==> config.mk <==
export PLATFORM = ihp-sg13g2
export DESIGN_NAME = mem_seq_ctrl
export DESIGN_NICKNAME = d
export VERILOG_FILES = /design/src/rtl/mem_seq_ctrl.sv
export SDC_FILE = /design/constraint.sdc
export NUM_CORES = 1
export LEC_CHECK = 0
export BUFFER_PORTS_ARGS = -buffer_cell sg13g2_buf_4
export CORE_MARGIN = 25
export CORE_UTILIZATION = 40
export DETAILED_ROUTE_END_ITERATION = 10
export HOLD_SLACK_MARGIN = 0.15
export PLACE_DENSITY_LB_ADDON = 0.1
export SYNTH_ARGS = -nofsm -noshare
export SYNTH_HDL_FRONTEND = slang
export SYNTH_SLANG_ARGS = --single-unit
==> constraint.sdc <==
create_clock -name clk -period 4.92 [get_ports clk]
set_input_delay 0.246 -clock clk [delete_from_list [all_inputs] [get_ports clk]]
set_output_delay 0.246 -clock clk [all_outputs]
set_load 0.05 [all_outputs]
==> src/rtl/mem_seq_ctrl.sv <==
// Multicycle sequencer for the combinational MIPS core: owns PC/IR and the single
// shared memory port, serialising fetch, load and store, and commits once per instruction.
module mem_seq_ctrl #(
  parameter logic [31:0] RESET_PC = 32'h0000_0000,
  parameter int unsigned MAX_WAIT = 255
) (
  input  logic        clk,
  input  logic        rst,
  input  logic        run,
  input  logic        coreRdEn,
  input  logic [31:0] coreRdAddr,
  input  logic        coreWrEn,
  input  logic [31:0] coreWrAddr,
  input  logic [31:0] coreWrData,
  input  logic        coreRegWr,
  input  logic [31:0] corePcNxt,
  output logic [31:0] pc,
  output logic [31:0] instr,
  output logic [31:0] coreMemRdData,
  output logic        regWrEn,
  output logic        retire,
  output logic        memReq,
  output logic        memWe,
  output logic [31:0] memAddr,
  output logic [31:0] memWdata,
  input  logic        memGnt,
  input  logic        memRvalid,
  input  logic [31:0] memRdata,
  output logic        errTimeout,
  output logic        errAlign,
  output logic        halted
);

  typedef enum logic [2:0] {
    FETCH, FWAIT, EXEC, DREQ, DWAIT, COMMIT, HALT
  } state_t;

  localparam logic [7:0] WAIT_LAST = 8'(MAX_WAIT - 1);

  state_t      state, state_nxt;
  logic [31:0] pc_nxt_q;
  logic [31:0] addr_q;
  logic [31:0] data_q;
  logic        we_q;
  logic [7:0]  wait_cnt;

  logic        waiting;
  logic        pc_ld;
  logic [31:0] pc_val;
  logic        instr_ld;
  logic        rdata_ld;
  logic        op_ld;
  logic        set_align;
  logic        set_timeout;

  // NOTE: every signal written here gets a default first, so no path leaves one
  // unassigned and no latch is inferred.
  always_comb begin
    state_nxt   = state;
    memReq      = 1'b0;
    memWe       = 1'b0;
    memAddr     = '0;
    memWdata    = '0;
    regWrEn     = 1'b0;
    retire      = 1'b0;
    waiting     = 1'b0;
    pc_ld       = 1'b0;
    pc_val      = pc_nxt_q;
    instr_ld    = 1'b0;
    rdata_ld    = 1'b0;
    op_ld       = 1'b0;
    set_align   = 1'b0;
    set_timeout = 1'b0;

    unique case (state)
      FETCH: begin
        if (run && !rst) begin
          if (pc[1:0] != 2'b00) begin
            state_nxt = HALT;
            set_align = 1'b1;
          end else begin
            memReq  = 1'b1;
            memAddr = pc;
            waiting = 1'b1;
            if (memGnt) state_nxt = FWAIT;
          end
        end
      end

      FWAIT: begin
        waiting = 1'b1;
        if (memRvalid) begin
          instr_ld  = 1'b1;
          state_nxt = EXEC;
        end
      end

      EXEC: begin
        op_ld = 1'b1;
        if (coreRdEn && coreWrEn) begin
          state_nxt = HALT;
          set_align = 1'b1;
        end else if (coreRdEn) begin
          if (coreRdAddr[1:0] != 2'b00) begin
            state_nxt = HALT;
            set_align = 1'b1;
          end else begin
            state_nxt = DREQ;
          end
        end else if (coreWrEn) begin
          if (coreWrAddr[1:0] != 2'b00) begin
            state_nxt = HALT;
            set_align = 1'b1;
          end else begin
            state_nxt = DREQ;
          end
        end else begin
          // No memory phase: commit straight from the core's combinational outputs.
          regWrEn   = coreRegWr;
          retire    = 1'b1;
          pc_ld     = 1'b1;
          pc_val    = corePcNxt;
          state_nxt = FETCH;
        end
      end

      DREQ: begin
        memReq   = 1'b1;
        memWe    = we_q;
        memAddr  = addr_q;
        memWdata = data_q;
        waiting  = 1'b1;
        if (memGnt) begin
          if (we_q) begin
            retire    = 1'b1;
            pc_ld     = 1'b1;
            state_nxt = FETCH;
          end else begin
            state_nxt = DWAIT;
          end
        end
      end

      DWAIT: begin
        waiting = 1'b1;
        if (memRvalid) begin
          rdata_ld  = 1'b1;
          state_nxt = COMMIT;
        end
      end

      COMMIT: begin
        regWrEn   = coreRegWr;
        retire    = 1'b1;
        pc_ld     = 1'b1;
        state_nxt = FETCH;
      end

      HALT: begin
        state_nxt = HALT;
      end

      default: begin
        state_nxt = HALT;
      end
    endcase

    // A wait state that makes no progress for MAX_WAIT cycles abandons the access.
    if (waiting && (state_nxt == state) && (wait_cnt == WAIT_LAST)) begin
      state_nxt   = HALT;
      set_timeout = 1'b1;
    end
  end

  assign halted = (state == HALT);

  // NOTE: state registers use non-blocking assignments so every flop samples the
  // pre-edge values regardless of statement order.
  always_ff @(posedge clk or posedge rst) begin
    if (rst) begin
      state         <= FETCH;
      pc            <= RESET_PC;
      instr         <= '0;
      coreMemRdData <= '0;
      pc_nxt_q      <= '0;
      addr_q        <= '0;
      data_q        <= '0;
      we_q          <= 1'b0;
      wait_cnt      <= '0;
      errTimeout    <= 1'b0;
      errAlign      <= 1'b0;
    end else begin
      state <= state_nxt;

      if ((state_nxt != state) || !waiting) begin
        wait_cnt <= '0;
      end else begin
        wait_cnt <= wait_cnt + 8'd1;
      end

      if (pc_ld)    pc            <= pc_val;
      if (instr_ld) instr         <= memRdata;
      if (rdata_ld) coreMemRdData <= memRdata;

      if (op_ld) begin
        pc_nxt_q <= corePcNxt;
        we_q     <= coreWrEn;
        addr_q   <= coreWrEn ? coreWrAddr : coreRdAddr;
        data_q   <= coreWrEn ? coreWrData : 32'h0;
      end

      if (set_align)   errAlign   <= 1'b1;
      if (set_timeout) errTimeout <= 1'b1;
    end
  end

endmodule

# Yosys cells after proc, flatten, opt, wreduce, memory -nomap -nowiden

Index checks and enable logic that the tools add are counted.

Eq/ne operators: 9
Multipliers: 0
Bitwise operators: 0
Reductions and logical operators: 12
Shift-type cells: 0
Add/subtract/negate cells: 1
Div/mod/pow operators: 0
Order comparisons: 0
Mux-type cells: 53

Operators with widths:

| cell                | number |
|---|---|
| $mux 32             | 9 |
| $pmux 32 s2         | 1 |
| $mux 3              | 13 |
| $mux 1              | 23 |
| $pmux 3 s6          | 1 |
| $eq 3x3->1 const B  | 3 |
| $add 8x1->8 const B | 1 |
| $eq 8x8->1 const B  | 1 |
| $mux 8              | 1 |
| $pmux 1 s2          | 4 |
| $eq 3x2->1 const B  | 2 |
| $reduce_bool 2->1   | 3 |
| $logic_and 1x1->1   | 4 |
| $eq 3x1->1 const B  | 1 |
| $eq 3x3->1          | 1 |
| $logic_not 3->1     | 1 |
| $ne 3x3->1          | 1 |
| $pmux 1 s3          | 1 |
| $reduce_or 3->1     | 1 |
| $logic_not 1->1     | 2 |
| $logic_or 1x1->1    | 1 |

Memory bits (writable): 0
Latch bits: 0
Memories kept: 0
Input bits: 168
Memory bits (read-only): 0
Bits in registers: 206

# Logic depth before layout (Yosys ltp)

Gate-level depths: netlist of run 1.

Depth after elaboration: 13
Depth in mapped cells: 9
Gate-level depth less buffers: 6

# Least setup slack after synthesis of run 1

OpenSTA, ideal clock, no wires.

Kind: register to output
Start point: reg state[1]
End point: out regWrEn
Cell stages (with the launch flop): 9
Required time: 4.674 ns
Arrival: 1.238 ns
Slack: 3.436 ns
Cell sequence: dfrbpq_1 buf_8 nor2b_2 nand2_1 nor3_2 buf_2 buf_2 a21oi_1 nor2b_1

Cells in the longest elaborated chain, start to end: 2

RTL lines:

| item                                     | RTL line | text |
|---|---|---|
| start, declared                          | 40       | `state_t state, state_nxt;` |
| start signal, assigned                   | 193      | `state <= state_nxt;` |
| $eq 3x3->1 or $eq 3x2->1 (tied branches) | 75       | `unique case (state)` |
| $pmux 1 s2 (*)                           | 75       |  |
| end, declared                            | 20       | `output logic regWrEn,` |

Mark *: on every way between the ends. The rest lies on a longest branch, timed or not.

# Worst setup path after layout of run 1

Start point: reg state[1]
End point: out memAddr[7]

Cells in the longest elaborated chain, start to end: 2

RTL lines:

| item                                          | RTL line | text |
|---|---|---|
| $eq 3x2->1 or $logic_not 3->1 (tied branches) | 75       |  |
| $pmux 32 s2 (*)                               | 75       |  |
| end, declared                                 | 24       | `output logic [31:0] memAddr,` |

Marks and branches as above.

==> results of run 1 <==
==> sequential cells by signal (all words and copies together) (netlist names), 3 cells and up <==
| name | count |
|---|---|
| addr_q | 32 |
| coreMemRdData | 32 |
| data_q | 32 |
| instr | 32 |
| pc | 32 |
| pc_nxt_q | 32 |
| state | 3 |
| wait_cnt | 8 |
==> where the power goes <==
part	switching, uW	internal (uW)
registers	282	3280
logic	1380	1030
clock network	481	897
==> path summary, 6_finish.rpt <==
path / slack (ns) / from / endpoint / cells past startpoint
min: 0.17 / coreWrAddr[30] / addr_q[30] / 3
max: 2.61 / state[1] / memAddr[7] / 8
min reg2reg: 0.28 / errTimeout / errTimeout / 1
min in group asynchronous: 0.27 / rst / pc_nxt_q[28] / 2
max in group asynchronous: 3.52 / rst / coreMemRdData[5] / 7
max reg2reg: 2.96 / state[2] / pc[13] / 12
==> final cells by class <==
cell class	count	share of cell area
clock inverter	1	0.000286
multi-input combinational	573	0.238
inverter	69	0.0148
sequential	206	0.398
clock buffer	33	0.0548
timing repair buffer	560	0.294
==> stage by stage <==
step                      instance area [um^2]  utilization
after floorplan                          17100            -
after global placement                   22200        0.529
after detailed placement                 22200        0.529
after CTS                                25300        0.603
after global routing                     25300        0.603
final                                    25300        0.603
==> Yosys cell counts, types with 2 or more instances <==
| library cell | number | share of area |
|---|---|---|
| dfrbpq_1 | 206 | 0.59 |
| nor4_2 | 2 | 0.0026 |
| and2_1 | 5 | 0.0027 |
| buf_1 | 55 | 0.023 |
| buf_2 | 10 | 0.0053 |
| nand2_1 | 37 | 0.016 |
| buf_4 | 3 | 0.0026 |
| o21ai_1 | 70 | 0.037 |
| nor4_1 | 2 | 0.0013 |
| inv_1 | 69 | 0.022 |
| mux2_1 | 98 | 0.10 |
| nor2b_1 | 70 | 0.037 |
| nand2b_1 | 4 | 0.0021 |
| a22oi_1 | 31 | 0.020 |
| nand3_1 | 38 | 0.020 |
| a21oi_1 | 102 | 0.054 |
| xnor2_1 | 3 | 0.0026 |
| nor3_1 | 11 | 0.0058 |
| or2_1 | 3 | 0.0016 |
| xor2_1 | 5 | 0.0043 |
| nand4_1 | 3 | 0.0019 |
| nor2_1 | 81 | 0.034 |
| nand3b_1 | 3 | 0.0022 |
==> layer usage <==
metal | GRT usage | wire length, um | part of all wire | vias up
Metal5 | 0 | 0 | 0 | -
Metal1 | - | - | - | 4320
Metal4 | 0.00112 | 410 | 0.0091 | 0
Metal3 | 0.154 | 22000 | 0.49 | 56
Metal2 | 0.204 | 22700 | 0.50 | 3702
==> cells by family after synthesis <==
group                     after synthesis
buffers and inverters                 138
muxes                                  98
AOI/OAI and AO/OA                     203
xor gates and xnor gates                8
and+or+nand+nor                       264
DFF                                   206
==> critical path, delay by kind of cell (launching register included) <==
family / cells / cell delay [ns]
simple gates: 2 / 0.61
buf+inv: 5 / 0.85
flops: 1 / 0.19
compound gates: 1 / 0.10
==> impl_metrics.py, run 1 <==
metrics = {
    "clock_tree": {
        "clkTransAtPathRegs_ns": 0.03,
        "cts_made_buffers": 31,
        "cts_tree": "done",
        "cts_post_setup_buffers_inserted": 0,
        "cts_buffer_depth": 3,
        "cts_sinks": 206,
        "cts_root_buffer": "buf_8",
        "hold_buffers": 104,
        "cts-resized-gates": 0,
        "cts-htree-levels": 2,
        "worstSkewPairLatency_ns": 0.30,
    },
    "setup_path": {
        "endpoint_kind": "primary output",
        "crit_arrival_ns": 2.07,
        "cpPeakStageDelay_ns": 0.43,
        "criticalPathCategory": "register to primary output",
        "critPathMostFrequentCell": "buf_1",
        "critical_path_required_ns": 4.67,
        "slowest_stage": "nor4_2",
        "cp_cell_sequence": "or3_1, nor4_2, buf_1, buf_1, buf_1, a22oi_1, inv_1, buf_4",
        "cp-start-kind": "register",
        "crit_fanout": 8,
    },
    "timing": {
        "worstMarginPinSlew_ns": 0.506,
        "setup_viol": 0,
        "min_period_ns": 2.31,
        "period_share": 0.470,
        "rsz0062_at_grt": "no",
        "final.setup.worst_slack_ns": 2.61,
        "relSlewSlack": 0.798,
        "clock-skew-final_ns": 0.0100,
        "fanout_violations": 0,
        "hold_ws_ns": 0.174,
        "maxSlewViolCount": 0,
        "timing.fmax_ghz": 0.433,
        "hold_viol_final": 0,
        "tns_ns": 0,
    },
    "floorplan": {
        "tap_cells": 0,
        "dieArea_um2": 65800,
        "coreArea_um2": 42000,
        "rows": 54,
        "start_util": 0.406,
        "ioPinCount": 335,
        "die_x_um": 257,
        "die_h_um": 257,
    },
    "final_layout": {
        "syn2layout_area_growth_pct": 48.5,
        "layout-drive-gt1-share": 0.258,
        "final_cells": 1442,
        "layout_commonest_cell": "buf_4",
        "n_fill_cell": 2092,
        "diodes": 0,
        "multi_input_area_um2": 6040,
        "layout_common_cells": "buf_4 (334), dfrbpq_1 (206), buf_1 (121)",
        "seqCellArea_um2": 10100,
        "finalNetCount": 1609,
    },
    "global_routing": {
        "grt_usage": 0.0886,
        "antenna_found_initial": 0,
        "grt_max_degree": 9,
        "grt_pass1_vias": 8813,
        "grt_pass1_wl_um": 66400,
        "grt-ovfl-total": 0,
    },
    "yosys": {
        "syn-num-nets": 1085,
        "synth.distinct_cells": 29,
        "ys.flop_type": "dfrbpq_1",
        "synth_compound_area_frac": 0.111,
        "muxShareOfSynthArea": 0.104,
        "synth_seq_area_share": 0.591,
        "synth_comb_area_leader": "simple AND/OR/NAND/NOR gates",
        "yosys_warnings": 1,
        "netlist_area_um2": 17100,
        "synthXorXnorAreaFrac": 0.00680,
        "syn_inst": 917,
        "synth-simple-area-share": 0.132,
        "yosys_register_bits": 206,
        "avgSynthCellArea_um2": 18.6,
    },
    "placed_design": {
        "placed_cells_incl_taps": 1303,
        "port_buffers": 334,
        "dp_slack_ns": 2.83,
        "gp_congestion": 0.604,
        "dpl.hpwl_um": 35900,
    },
    "flow_run": {
        "cap_violations": 0,
    },
    "worst_hold_path": {
        "hold_class": "input port to register",
    },
    "pwr": {
        "leakagePower_uw": 1.28,
        "power_density_nw_per_um2": 290,
        "finalPower_uw": 7350,
        "irDropWorstVdd_mv": 3.90,
    },
    "routing": {
        "drt_iter0_markers": 376,
        "first_pass_iters": 4,
        "routedWlPerCell_um": 31.3,
        "vias": 8078,
        "drc": 0,
        "ant_nets": 0,
        "vias_per_cell": 5.60,
        "wl_um": 45100,
    },
    "run_status": {
        "outcome": "finished clean",
    },
}
No activity file was read; power rests on OpenSTA's default activity.
==> inputs of run 2 (changes only) <==
--- a/config.mk
+++ b/config.mk
@@ -5,6 +5,7 @@
 export SDC_FILE = /design/constraint.sdc
 export NUM_CORES = 1
 export LEC_CHECK = 0
+export ABC_AREA = 1
 export BUFFER_PORTS_ARGS = -buffer_cell sg13g2_buf_4
 export CORE_MARGIN = 25
 export CORE_UTILIZATION = 40
==> constraint.sdc (replaced) <==
create_clock -name clk -period 2.05 [get_ports clk]
set_input_delay 0.1025 -clock clk [delete_from_list [all_inputs] [get_ports clk]]
set_output_delay 0.1025 -clock clk [all_outputs]
set_load 0.05 [all_outputs]
==> impl_metrics.py, run 2 <==
metrics = {
    "floorplan": {
        "coreArea_um2": 43500,
        "die_h_um": 260,
        "die_x_um": 260,
        "ioPinCount": 335,
        "start_util": 0.405,
        "tap_cells": 0,
        "rows": 55,
        "dieArea_um2": 67500,
    },
    "clock_tree": {
        "cts_buffer_depth": 3,
        "worstSkewPairLatency_ns": 0.30,
        "cts_tree": "done",
        "cts_sinks": 206,
        "clkTransAtPathRegs_ns": 0.03,
        "cts-htree-levels": 2,
        "cts_post_setup_buffers_inserted": 0,
        "cts_root_buffer": "buf_8",
        "cts_made_buffers": 31,
    },
    "worst_hold_path": {
        "holdPathStages": 4,
        "holdPathEnd": "data_q[26]",
        "hold_class": "input port to register",
        "hold_start": "coreWrEn",
    },
    "setup_path": {
        "rr_endpoint": "pc[2]",
        "r2r_start": "state[0]",
        "critPathMostFrequentCell": "buf_1",
        "slowest_stage": "dfrbpq_1",
        "crit_fanout": 8,
        "r2r_cells": 10,
        "cp-start-kind": "register",
        "crit_arrival_ns": 1.67,
        "criticalPathCategory": "register to primary output",
        "endpoint_kind": "primary output",
        "cp_cell_sequence": "inv_8, nor2_2, nand2_1, buf_1, buf_1, buf_1, nor2b_1, buf_4",
        "cpPeakStageDelay_ns": 0.30,
        "r2r_slack_ns": 0.43,
        "critical_path_required_ns": 1.95,
    },
    "timing": {
        "worstMarginPinSlew_ns": 0.257,
        "timing.fmax_ghz": 0.563,
        "relSlewSlack": 0.897,
        "hold_viol_final": 0,
        "period_share": 0.866,
        "min_period_ns": 1.78,
        "fanout_violations": 0,
        "setup_viol": 0,
        "clock-skew-final_ns": 0.00636,
        "tns_ns": 0,
        "maxSlewViolCount": 0,
        "rsz0062_at_grt": "no",
    },
    "routing": {
        "wl_metal4_um": 659,
        "routedWlPerCell_um": 27.8,
        "drt_iter0_markers": 447,
        "wl_metal2_um": 25400,
        "drc": 0,
        "first_pass_iters": 4,
        "vias": 9236,
        "wl_um": 48000,
        "wl_metal3_um": 21900,
        "vias_per_cell": 5.35,
        "ant_nets": 0,
    },
    "global_routing": {
        "grt_max_degree": 9,
        "grt-ovfl-total": 0,
        "grt_usage": 0.0913,
        "antenna_found_initial": 0,
        "grt_pass1_wl_um": 71800,
        "grt_pass1_vias": 9869,
    },
    "pwr": {
        "switchingPower_uw": 1360,
        "power_frac_comb": 0.062,
        "leakagePower_uw": 1.30,
        "intPower_uw": 7590,
        "power_density_nw_per_um2": 334,
        "switching_share": 0.152,
        "irDropWorstVdd_mv": 10.2,
        "pwr-share-clk": 0.371,
        "pwr-share-seq": 0.566,
        "finalPower_uw": 8950,
    },
    "yosys": {
        "synth_seq_area_share": 0.573,
        "yosys_register_bits": 206,
        "avgSynthCellArea_um2": 15.5,
        "syn_inst": 1135,
        "yosys.area.top_type": "dfrbpq_1",
        "yosys_warnings": 1,
        "synth_most_common_cell": "o21ai_1",
        "synth_top_area_share": 0.573,
        "netlist_area_um2": 17600,
        "ys.flop_type": "dfrbpq_1",
        "synth_commonest_cells": "o21ai_1 (256), nand2_1 (247), dfrbpq_1 (206)",
        "syn-num-nets": 1303,
        "yosys-top-cells-area": "dfrbpq_1 (57%), o21ai_1 (13%), nand2_1 (10%)",
        "synth.distinct_cells": 28,
    },
    "final_layout": {
        "diodes": 0,
        "syn2layout_area_growth_pct": 52.5,
        "final_core_utilization": 0.617,
        "layout_common_cells": "buf_4 (334), o21ai_1 (256), nand2_1 (247)",
        "layout_commonest_cell": "buf_4",
        "layout-drive-gt1-share": 0.235,
        "finalNetCount": 1892,
        "stdcell_area_um2": 26800,
    },
    "placed_design": {
        "gp_congestion": 0.555,
        "place_area_um2": 22800,
        "dpl.hpwl_um": 37600,
        "port_buffers": 334,
    },
    "run_status": {
        "outcome": "finished clean",
    },
    "flow_run": {
        "cap_violations": 0,
    },
}
-- run 2: cell type report --
type                    instances  area, um^2
multi-input cells             707        6040
fillers                      2227       16700
inverters                     151         853
repair buffers                627        8460
clock buffers                  33        1390
clock inverters                 1        7.26
flip-flops and latches        206       10100
-- run 2: per-layer routing --
metal / part of all wire / track usage
Metal4: 0.014 / 0.000506
Metal3: 0.46 / 0.150
Metal2: 0.53 / 0.222
Metal5: 0 / 0
-- run 2: repair_timing --
action,4_1_cts,5_1_grt
hold buffers,163,0
gates resized for setup,0,0
endpoints found under the hold margin,193,0
-- run 2: logic make-up after synthesis --
kind of cell | share of synthesized area
simple gates | 0.189
xor+xnor | 0.00577
buf+inv | 0.0833
compound gates | 0.149
flops | 0.573
-- run 2: worst max-delay path, delay by kind of cell, from the launching register on --
family	cells	cell delay, ns
buffers and inverters	5	0.75
and+or+nand+nor	3	0.31
DFF	1	0.30
-- run 2: stage by stage --
step           hold WS, ns  worst slack [ns]  instances
2_1_floorplan        0.208            0.0883       1135
3_3_place_gp         0.276             0.487       1528
3_5_place_dp         0.278             0.415       1528
4_1_cts              0.162             0.187       1725
5_1_grt              0.168            0.0542       1725
6_report             0.182             0.274       1725
-- run 2: power groups by stage --
stage	registers (uW)	logic, uW	clock network (uW)
CTS	5070	559	3370
floorplan	5120	111	0
global placement	5110	344	0
detailed placement	5110	346	0
finish	5070	558	3320
global route	5070	598	3500
-- run 2: how the worst max path moves through the flow --
stage / endpoint / slack (ns) / start
after floorplan: wait_cnt[0] / 0.09 / rst
after global placement: pc[3] / 0.49 / state[0]
after detailed placement: pc[3] / 0.42 / state[0]
after CTS: memAddr[6] / 0.19 / state[0]
after global routing: memAddr[6] / 0.05 / state[0]
final: memWdata[4] / 0.27 / state[0]
==> inputs of run 3 (changes only) <==
--- a/config.mk
+++ b/config.mk
@@ -8,7 +8,7 @@
 export ABC_AREA = 1
 export BUFFER_PORTS_ARGS = -buffer_cell sg13g2_buf_4
 export CORE_MARGIN = 25
-export CORE_UTILIZATION = 40
+export CORE_UTILIZATION = 47
 export DETAILED_ROUTE_END_ITERATION = 10
 export HOLD_SLACK_MARGIN = 0.15
 export PLACE_DENSITY_LB_ADDON = 0.1
==> impl_metrics.py, run 3 (synthesized netlist as in run 2, its figures left out) <==
metrics = {
    "setup_path": {
        "cp_top_family": "buffers and inverters",
        "slowest_stage": "dfrbpq_1",
        "crit_arrival_ns": 1.76,
        "critPathBufInv": 4,
        "r2r_cells": 8,
        "r2r_start": "state[0]",
        "critical_path_required_ns": 1.95,
        "critPathMostFrequentCell": "nand2_1",
        "crit_fanout": 7,
        "endpoint_kind": "primary output",
        "rr_endpoint": "instr[0]",
        "cp-start-kind": "register",
        "path_depth": 9,
        "cpPeakStageDelay_ns": 0.31,
        "criticalPathCategory": "register to primary output",
        "r2r_slack_ns": 0.33,
        "cp_cell_sequence": "inv_8, nor2_2, nand2_1, nor2_1, nand2_1, nand2_1, buf_1, buf_1, buf_4",
    },
    "placed_design": {
        "dpl.hpwl_um": 36600,
        "gp_congestion": 0.601,
        "port_buffers": 334,
    },
    "clock_tree": {
        "cts_root_buffer": "buf_8",
        "cts_buffer_depth": 3,
        "cts_made_buffers": 31,
        "worstSkewPairLatency_ns": 0.30,
        "cts-htree-levels": 2,
        "cts_sinks": 206,
        "cts_tree": "done",
        "clkTransAtPathRegs_ns": 0.03,
    },
    "routing": {
        "ant_nets": 0,
        "wl_um": 49500,
        "drc": 0,
        "vias": 9562,
        "drt_iter0_markers": 590,
        "first_pass_iters": 4,
        "vias_per_cell": 5.53,
        "routedWlPerCell_um": 28.6,
    },
    "floorplan": {
        "die_h_um": 244,
        "ioPinCount": 335,
        "coreArea_um2": 36500,
        "die_x_um": 244,
        "rows": 50,
        "dieArea_um2": 59300,
        "start_util": 0.483,
        "tap_cells": 0,
    },
    "timing": {
        "period_share": 0.907,
        "maxSlewViolCount": 0,
        "relSlewSlack": 0.884,
        "rsz0062_at_grt": "no",
        "setup_viol": 0,
        "clock-skew-final_ns": 0.00582,
        "hold_viol_final": 0,
        "fanout_violations": 0,
        "worstMarginPinSlew_ns": 0.291,
        "timing.fmax_ghz": 0.538,
        "hold_ws_ns": 0.168,
        "min_period_ns": 1.86,
        "tns_ns": 0,
    },
    "final_layout": {
        "layout_common_cells": "buf_4 (334), o21ai_1 (256), nand2_1 (247)",
        "syn2layout_area_growth_pct": 53.0,
        "finalNetCount": 1896,
        "layout_commonest_cell": "buf_4",
        "diodes": 0,
        "layout-drive-gt1-share": 0.237,
        "final_core_utilization": 0.738,
    },
    "global_routing": {
        "antenna_found_initial": 0,
        "grt_pass1_vias": 10100,
        "grt_usage": 0.109,
        "grt-ovfl-total": 0,
        "grt_pass1_wl_um": 73700,
        "grt_max_degree": 9,
    },
    "pwr": {
        "irDropWorstVdd_mv": 7.65,
        "power_density_nw_per_um2": 333,
        "leakagePower_uw": 0.883,
    },
    "flow_run": {
        "cap_violations": 0,
    },
    "worst_hold_path": {
        "hold_start": "memGnt",
        "hold_class": "input port to register",
        "holdPathEnd": "pc[1]",
        "holdPathStages": 4,
    },
    "run_status": {
        "outcome": "finished clean",
    },
}
==> run 3: worst max-delay path by stage <==
stage / end / startpoint / slack, ns
2_1_floorplan: wait_cnt[0] / rst / 0.09
3_5_place_dp: pc[10] / state[0] / 0.44
6_report: retire / state[0] / 0.19
3_3_place_gp: pc[22] / state[0] / 0.48
4_1_cts: memAddr[26] / state[0] / 0.12
5_1_grt: retire / state[0] / 0.0004
==> run 3: report_power, final <==
| group | switching (uW) | internal (uW) |
|---|---|---|
| logic | 193 | 372 |
| registers | 0.620 | 5070 |
| clock network | 1180 | 2150 |
| total | 1370 | 7600 |
==> run 3: what timing repair did <==
item                                   4_1_cts  5_1_grt
endpoints found under the hold margin      195        0
resized for setup                            0        1
setup buffers                                0        0
hold buffers                               169        0
setup endpoints to repair                    0        3
==> run 3: layout make-up <==
cell class                 instances  area, um^2
sequential                       206       10100
fill                            1522        9540
timing repair buffer             631        8540
multi-input combinational        707        6040
clock buffer                      33        1390
inverter                         151         855
clock inverter                     1        7.26
==> run 3: through the flow <==
stage	instance area, um^2	power, uW	instances	worst slack (ns)
5_1_grt	26900	9170	1729	0.000386
2_1_floorplan	17600	5230	1135	0.0883
3_3_place_gp	22800	5440	1526	0.481
3_5_place_dp	22800	5450	1526	0.442
4_1_cts	26900	8960	1729	0.118
6_report	26900	8970	1729	0.190
==> run 3: layer usage <==
layer,vias up,GRT usage,wire length [um]
Metal1,4938,-,-
Metal2,4466,0.268,26100
Metal3,158,0.174,22300
Metal4,0,0.00280,1110
Metal5,-,0,0
==> run 3: worst register-to-register path: cells and delay by family, from the launching register on <==
family	cells	stage delay (ns)
AND/OR/NAND/NOR	3	0.41
AO/OA/AOI/OAI	1	0.05
buffers and inverters	4	0.83
flip-flops	1	0.31
